$ cat src/rtl/grf_wb_port_pkg.sv
// ---------------------------------------------------------------------------
// grf_wb_port_pkg
//   Shared definitions for the general register file / writeback port.
//   - REG_ZERO, REG_RA : well-known register numbers ($0, $ra)
//   - GRF_DEPTH        : architectural register count
//   - rd_src_e         : source selected by a read port
//   - rd_src_sel()     : read-port priority (zero > bypass > array)
// ---------------------------------------------------------------------------
package grf_wb_port_pkg;

   localparam logic [4:0] REG_ZERO  = 5'd0;
   localparam logic [4:0] REG_RA    = 5'd31;
   localparam int         GRF_DEPTH = 32;

   typedef enum logic [1:0] {
      RD_SRC_ZERO   = 2'd0,
      RD_SRC_BYPASS = 2'd1,
      RD_SRC_ARRAY  = 2'd2
   } rd_src_e;

   // $0 always wins; a same-cycle write to the addressed register is
   // forwarded ahead of the (still stale) array contents.
   function automatic rd_src_e rd_src_sel(input logic addr_is_zero,
                                          input logic wr_hit);
      rd_src_e src;
      if (addr_is_zero) begin
         src = RD_SRC_ZERO;
      end else if (wr_hit) begin
         src = RD_SRC_BYPASS;
      end else begin
         src = RD_SRC_ARRAY;
      end
      return src;
   endfunction

endpackage

$ cat src/rtl/grf_wb_port_read_mux.sv
// ---------------------------------------------------------------------------
// grf_read_mux
//   Combinational select for one register-file read port.
//   Ports:
//     rd_addr_i   : register number being read
//     wr_en_i     : W-stage write enable
//     wr_addr_i   : W-stage write register number
//     wr_data_i   : W-stage write data
//     arr_data_i  : array contents at rd_addr_i
//     rd_data_o   : selected read data
// ---------------------------------------------------------------------------
module grf_read_mux
   import grf_wb_port_pkg::*;
#(
   parameter int DATA_W = 32,
   parameter int ADDR_W = 5
) (
   input  logic [ADDR_W-1:0] rd_addr_i,
   input  logic              wr_en_i,
   input  logic [ADDR_W-1:0] wr_addr_i,
   input  logic [DATA_W-1:0] wr_data_i,
   input  logic [DATA_W-1:0] arr_data_i,
   output logic [DATA_W-1:0] rd_data_o
);

   rd_src_e src;

   always_comb begin
      src = rd_src_sel(rd_addr_i == '0, wr_en_i && (wr_addr_i == rd_addr_i));
      rd_data_o = '0;
      case (src)
         RD_SRC_ZERO:   rd_data_o = '0;
         RD_SRC_BYPASS: rd_data_o = wr_data_i;
         RD_SRC_ARRAY:  rd_data_o = arr_data_i;
         default:       rd_data_o = '0;
      endcase
   end

endmodule

$ cat src/rtl/grf_wb_port.sv
// ---------------------------------------------------------------------------
// grf_wb_port
//   General register file at the consuming end of the W-stage write
//   interface, plus a one-entry commit trace and retired-write counter.
//   Ports:
//     clk, reset      : clock, asynchronous active-low reset
//     A1, A2          : D-stage read addresses
//     RD1, RD2        : combinational read data (with W->D bypass)
//     A3, WD, RegWrite: W-stage write address / data / enable
//     WPC             : PC of the W-stage instruction (trace only)
//     trace_valid     : pulses for one cycle after each commit edge
//     trace_pc/reg/data : fields of the most recent commit
//     wr_count        : number of commits since reset (wraps)
// ---------------------------------------------------------------------------
module grf_wb_port
   import grf_wb_port_pkg::*;
#(
   parameter int DATA_W = 32,
   parameter int ADDR_W = 5,
   parameter int CNT_W  = 32
) (
   input  logic              clk,
   input  logic              reset,
   input  logic [ADDR_W-1:0] A1,
   input  logic [ADDR_W-1:0] A2,
   output logic [DATA_W-1:0] RD1,
   output logic [DATA_W-1:0] RD2,
   input  logic [ADDR_W-1:0] A3,
   input  logic [DATA_W-1:0] WD,
   input  logic              RegWrite,
   input  logic [31:0]       WPC,
   output logic              trace_valid,
   output logic [31:0]       trace_pc,
   output logic [ADDR_W-1:0] trace_reg,
   output logic [DATA_W-1:0] trace_data,
   output logic [CNT_W-1:0]  wr_count
);

   localparam int             DEPTH   = 1 << ADDR_W;
   localparam logic [CNT_W-1:0] CNT_ONE = {{(CNT_W-1){1'b0}}, 1'b1};

   logic [DATA_W-1:0] regs_q [DEPTH];

   logic              tvalid_q, tvalid_d;
   logic [31:0]       tpc_q,    tpc_d;
   logic [ADDR_W-1:0] treg_q,   treg_d;
   logic [DATA_W-1:0] tdata_q,  tdata_d;
   logic [CNT_W-1:0]  cnt_q,    cnt_d;

   // Writes to $0 are dropped entirely: no array update, trace or count.
   logic commit;
   assign commit = RegWrite && (A3 != '0);

   // Register array. Entry 0 is cleared by reset and never written, so it
   // stays zero; the read muxes also force $0 reads to zero.
   always_ff @(posedge clk or negedge reset) begin
      if (!reset) begin
         for (int i = 0; i < DEPTH; i++) begin
            regs_q[i] <= '0;
         end
      end else if (commit) begin
         regs_q[A3] <= WD;
      end
   end

   always_comb begin
      tvalid_d = commit;
      tpc_d    = tpc_q;
      treg_d   = treg_q;
      tdata_d  = tdata_q;
      cnt_d    = cnt_q;
      if (commit) begin
         tpc_d   = WPC;
         treg_d  = A3;
         tdata_d = WD;
         cnt_d   = cnt_q + CNT_ONE;
      end
   end

   always_ff @(posedge clk or negedge reset) begin
      if (!reset) begin
         tvalid_q <= 1'b0;
         tpc_q    <= '0;
         treg_q   <= '0;
         tdata_q  <= '0;
         cnt_q    <= '0;
      end else begin
         tvalid_q <= tvalid_d;
         tpc_q    <= tpc_d;
         treg_q   <= treg_d;
         tdata_q  <= tdata_d;
         cnt_q    <= cnt_d;
      end
   end

   grf_read_mux #(
      .DATA_W (DATA_W),
      .ADDR_W (ADDR_W)
   ) u_rd1 (
      .rd_addr_i  (A1),
      .wr_en_i    (RegWrite),
      .wr_addr_i  (A3),
      .wr_data_i  (WD),
      .arr_data_i (regs_q[A1]),
      .rd_data_o  (RD1)
   );

   grf_read_mux #(
      .DATA_W (DATA_W),
      .ADDR_W (ADDR_W)
   ) u_rd2 (
      .rd_addr_i  (A2),
      .wr_en_i    (RegWrite),
      .wr_addr_i  (A3),
      .wr_data_i  (WD),
      .arr_data_i (regs_q[A2]),
      .rd_data_o  (RD2)
   );

   assign trace_valid = tvalid_q;
   assign trace_pc    = tpc_q;
   assign trace_reg   = treg_q;
   assign trace_data  = tdata_q;
   assign wr_count    = cnt_q;

endmodule

$ cat config.mk
export PLATFORM = ihp-sg13g2
export DESIGN_NAME = grf_wb_port
export DESIGN_NICKNAME = d
export VERILOG_FILES = /design/src/rtl/grf_wb_port_pkg.sv /design/src/rtl/grf_wb_port_read_mux.sv /design/src/rtl/grf_wb_port.sv
export SDC_FILE = /design/constraint.sdc
export NUM_CORES = 2
export LEC_CHECK = 0
export BUFFER_PORTS_ARGS = -buffer_cell sg13g2_buf_2
export CAP_MARGIN = 20
export CORE_ASPECT_RATIO = 0.5
export CORE_UTILIZATION = 40
export CTS_CLUSTER_DIAMETER = 50
export DETAILED_ROUTE_END_ITERATION = 10
export PLACE_DENSITY = 0.66
export SYNTH_ARGS = -nofsm -noshare
export SYNTH_HDL_FRONTEND = slang
export SYNTH_SLANG_ARGS = --single-unit
$ cat constraint.sdc
create_clock -name clk -period 1.2 [get_ports clk]
set_input_delay 0.06 -clock clk [delete_from_list [all_inputs] [get_ports clk]]
set_output_delay 0.06 -clock clk [all_outputs]
set_load 0.01 [all_outputs]
Yosys cells after proc, flatten, opt, wreduce, memory -nomap -nowiden --
Index checks and enable logic that the tools add are counted.
Operators by class: bitwise operators 3, muxes and demuxes 15, equality and inequality tests 6, $lt $le $gt $ge 4, add/sub/neg operators 1, reduce and logical (&&, ||, !) cells 7
Operators by type and width (count):
- $bwmux 1024 | 1
- $bmux 32 s5 | 2
- $demux 32 s5 | 1
- $mux 32 | 5
- $pmux 32 s2 | 2
- $add 32x1->32 const B | 1
- $ge 6x6->1 const B | 3
- $not 5->6 | 3
- $eq 5x5->1 | 2
- $logic_not 5->1 | 2
- $mux 2 | 4
- $lt 6x1->1 const B | 1
- $reduce_bool 5->1 | 1
- $eq 2x1->1 const B | 2
- $eq 2x2->1 const B | 2
- $logic_and 1x1->1 | 4
Storage, ports and cells: input port bits 82, output and inout bits 166, logic and storage cells 73, register bits after elaboration 1126

Longest topological paths before layout --
depth in word-level cells 6, depth in mapped cells 10, mapped depth without buffers 6

Cells and area by module --
From an unflattened synthesis, not the netlist that was laid out.
Second synthesis, totals: cells, all modules 4361, area total of the unflattened synthesis 107908.4 um^2
Modules (own cells, without submodules):
- grf_wb_port | times used 1, sequential area each 53593.7 um^2, cells each 4113, area an instance 105629.5 um^2
- grf_read_mux | times used 2, sequential area each 0.0 um^2, cells each 124, area an instance 1139.4 um^2

Worst setup path before layout --
Ideal clock, no wire load.
kind register -> register, from register cnt_q[8], in the netlist wr_count[8], to register cnt_q[26], in the netlist wr_count[26], stages on the path, launching flop included 8, period minus slack after synthesis 1226 ps, data required time 1076 ps, setup time 124 ps, arrival 1102 ps, path slack -26 ps, buffers on the path 2, path through dfrbpq_1 buf_8 nand4_1 nor4_2 nand4_1 buf_4 nor3_2 xor2_1
On the way: longest elaborated chain between the ends 1
RTL lines:
- from (decl) | RTL line grf_wb_port.sv:48 | logic [CNT_W-1:0] cnt_q, cnt_d;
- from (signal assigned) | RTL line grf_wb_port.sv:92 | cnt_q <= cnt_d;
- $add 32x1->32 | RTL line grf_wb_port.sv:76 | cnt_d = cnt_q + CNT_ONE;
Every way passes these cells. A chain may end at the register's enable or synchronous reset.

Worst setup path in the final report --
from register regs_q[657] in the netlist's numbering, to output RD1[17]
On the way: longest elaborated chain between the ends 4
RTL lines:
- from (decl) | RTL line grf_wb_port.sv:42 | logic [DATA_W-1:0] regs_q [DEPTH];
- from (signal, indexed assignment) | RTL line grf_wb_port.sv:59 | regs_q[i] <= '0;
- from (signal, indexed assignment) | RTL line grf_wb_port.sv:62 | regs_q[A3] <= WD;
- $bmux 32 s5 | RTL line grf_wb_port.sv:104 | .arr_data_i (regs_q[A1]),
- $mux 32 (implied by the code) (2 in a row) | RTL line grf_wb_port.sv:104
- $pmux 32 s2 | RTL line grf_wb_port_read_mux.sv:31 | case (src)
- to (decl) | RTL line grf_wb_port.sv:26 | output logic [DATA_W-1:0] RD1,
Every way passes these cells. The select of a mux whose other input is x is not followed.

==> impl_results.md <==
- Unrepaired setup endpoints after global routing: true
- Ys Warns: 1
- Clock transition at path regs: about 0.020 ns
- Failing checks: max-fanout violations, negative setup slack
- Status: complete, but fails checks
- Hold depth: 3
- Total power: 117 mW
- Number of global-route vias before repair: approximately 45000
- Worst Setup Path Type: register to output pin
- ANT nets after route: 0
- Post-synth top area cell: dfrbpq_1
- Setup Skew: ~0.0054 ns
- Flop pwr share: 0.530
- Max IR drop VDD: roughly 19000 uV
- Top cells by area, synth: dfrbpq_1 50%, mux2_1 21%, mux4_1 16%
- Nets: 5688
- Compound-gate portion of the synthesized area: 0.0168
- Distinct cell type count after synthesis: 35
- Number of antenna violations at the first check in global routing: 0
- Clock power frac: 0.329
- Switch share: 0.192
- Slew Limit Fails: 0
- Commonest cells in the netlist: 1274 x mux2_1, 1094 x dfrbpq_1, 466 x mux4_1, 189 x buf_2, 171 x buf_1
- Slew @ Worst Pin: ~0.35 ns
- Most flop-heavy register: regs_q
- Crit. End Element: output pin
- Sequential share of the synthesized area: 0.498
- Chip height: around 400 um
- Internal: about 95 mW
- Inserted Clock Buffers: 196
- Share of the synthesized area in the top cell type: 0.498
- Hold Path End: regs_q[881]
- Max-fanout violation count: 2
- Die width: roughly 770 um
- Total number of vias: 42900
- CTS tree: done
- Fmax: between 0.5 and 0.6 GHz
- Final hold violation count: 0
- Total gr overflow: 0
- Tap cell count: 0
- Seq cells post-synth: ~1100
- RR Endpoint: wr_count[29]
- Count of input and output buffers: roughly 250
- Avg Cell Area, Syn: around 26 sq um
- Final worst path period need: around 1.7 ns
- GPL Wtd Cong: 0.513
- Max Fanout on Critical Path: 2
- Largest family of logic cells by synthesized area: multiplexers
- Simple-Gate Fraction of Synth Area: 0.0474
- FF-to-FF Start: wr_count[18]
- XOR/XNOR Fraction of Synth Area: 0.00566
- Slew headroom: 0.859
- Initial Util: 0.405
- CTS sink count: 1094
- Most frequent cell after synthesis: mux2_1
- DP HPWL: 223 mm
- Power per cell area: about 860 nW/um^2
- Tcrit/Tclk final: 1.46
- Req. time, crit path: about 1.1 ns
- Final setup fails: 69
- Static leakage: 9490 nW
- Final worst setup slack: -0.548 ns
- First-pass GRT wire length: 411 mm
- DR iter-0 viols: a little over 3000
- Largest net degree at the start of global routing: 17
- Share of layout cells above drive strength 1: 0.305
- TritonRoute pass-1 iters: 5
- R2r setup slk: -0.02 ns
- Clk root buf: buf_16
- R2R depth: 7
- Max reg flops: 992
- Switch Pwr: ~23 mW
- GRT Total Usage: 0.119
- Syn Inst Count: 4164
- Layout area overhead: 26.7%
- Pre-CTS WS: -0.749 ns
- Post-synthesis mux area share: 0.380
- Worst-skew pair later-pin latency: 0.42 ns
- Worst path arrival time: approximately 1.7 ns
- WL per Instance: 52.0 um
- Total of max-cap violations: 0
- Core Footprint: roughly 270000 sq um
- H-tree levels: 5
- Fin util: 0.513
- Logic pwr share: 0.141
- I/O pin total: 248
- Row count: 96
- Die area: between 300000 and 400000 sq um
- Hold_sp: WD[17]
- Syn Nets: between 4000 and 5000
- Clock Path Buffers: 4
- Synth Flop Type: dfrbpq_1
- Worst min path class: primary input to register
- Vias per cell: between 7 and 8
- Final WL: 295 mm
- Mapped Area: between 100000 and 150000 sq um
- Setup crit start kind: register
- # DRC: 0
logic make-up after synthesis:
logic type	Yosys count
and+or+nand+nor	586
AOI/OAI and AO/OA	159
xor gates and xnor gates	42
buffers and inverters	543
DFF	1094
muxes	1740
layer usage:
layer | track usage | up-vias | routed length, um
Metal1 | - | 20000 | -
Metal2 | 0.273 | 21500 | 144000
Metal5 | 0.000447 | - | 551
Metal3 | 0.203 | 1437 | 138000
Metal4 | 0.00508 | 44 | 11800
cell type report:
type,count,area [sq um]
fillers,13300,130000
clock inverters,38,234
diodes,8,43.5
repair buffers,1754,23100
flip-flops and latches,1094,54300
multi-input cells,2527,48700
inverters,33,191
clock buffers,218,9710
power by group through the flow:
stage               Sequential (mW)  Clock, mW  Combinational (mW)
finish                         62.3       38.6                16.6
global route                   62.7       39.9                17.5
CTS                            62.0       38.4                16.3
detailed placement             61.9          0                15.5
global placement               61.6          0                15.3
floorplan                      60.6          0                10.4
worst max path at each step:
stage | endpoint | cells past startpoint | startpoint
after floorplan | wr_count[20] | 9 | wr_count[1]
after CTS | RD1[17] | 7 | regs_q[529]
after global routing | RD1[17] | 7 | regs_q[721]
after global placement | RD1[29] | 12 | A1[2]
after detailed placement | RD2[29] | 11 | A2[0]
final | RD1[17] | 7 | regs_q[657]
critical path, stage by stage, from the launching register on:
cell      delay, ns
dfrbpq_2       0.19
mux4_1         0.21
nand2_2        0.04
nand3_1        0.15
nand3_1        0.13
nand3_1        0.31
buf_4          0.17
buf_8          0.08
layout by cell type (no fill, tap or decap), types with 12 or more instances in the layout:
cell type and instances:
inv_1 54, buf_4 126, dfrbpq_1 688, or2_1 15, a221oi_1 47, mux2_1 1266
nand2_1 108, nand3_1 137, and2_1 31, o21ai_1 54, dlygate4sd3_1 73, buf_8 288
nand4_1 17, mux4_1 466, nor2b_1 13, nor3_1 32, inv_2 15, dfrbpq_2 406
nand2b_1 23, nor2_2 23, xnor2_1 22, buf_16 297, xor2_1 20, buf_1 665
or4_1 12, a22oi_1 44, nor2_1 120, nor3_2 13, buf_2 523
stage by stage:
step                hold slack, ns  instances  instance area, sq um  TNS [ns]
global route               0.00706       5664                136000    -30.53
global placement             0.251       5215                123000   -183.59
CTS                        0.00816       5637                136000    -25.31
finish                      0.0821       5672                136000    -20.97
detailed placement           0.251       5221                123000   -213.33
floorplan                    0.157       4164                108000   -0.0115
repair_timing:
action | in CTS | in global routing
setup buffers | 89 | 29
resized for setup | 425 | 113
pin swaps | 146 | 72
cloned | 0 | 0
endpoints found under the setup margin | 70 | 81
hold buffers | 73 | 0
endpoints found under the hold margin | 441 | 0
Power figures use the tool's default switching activity.
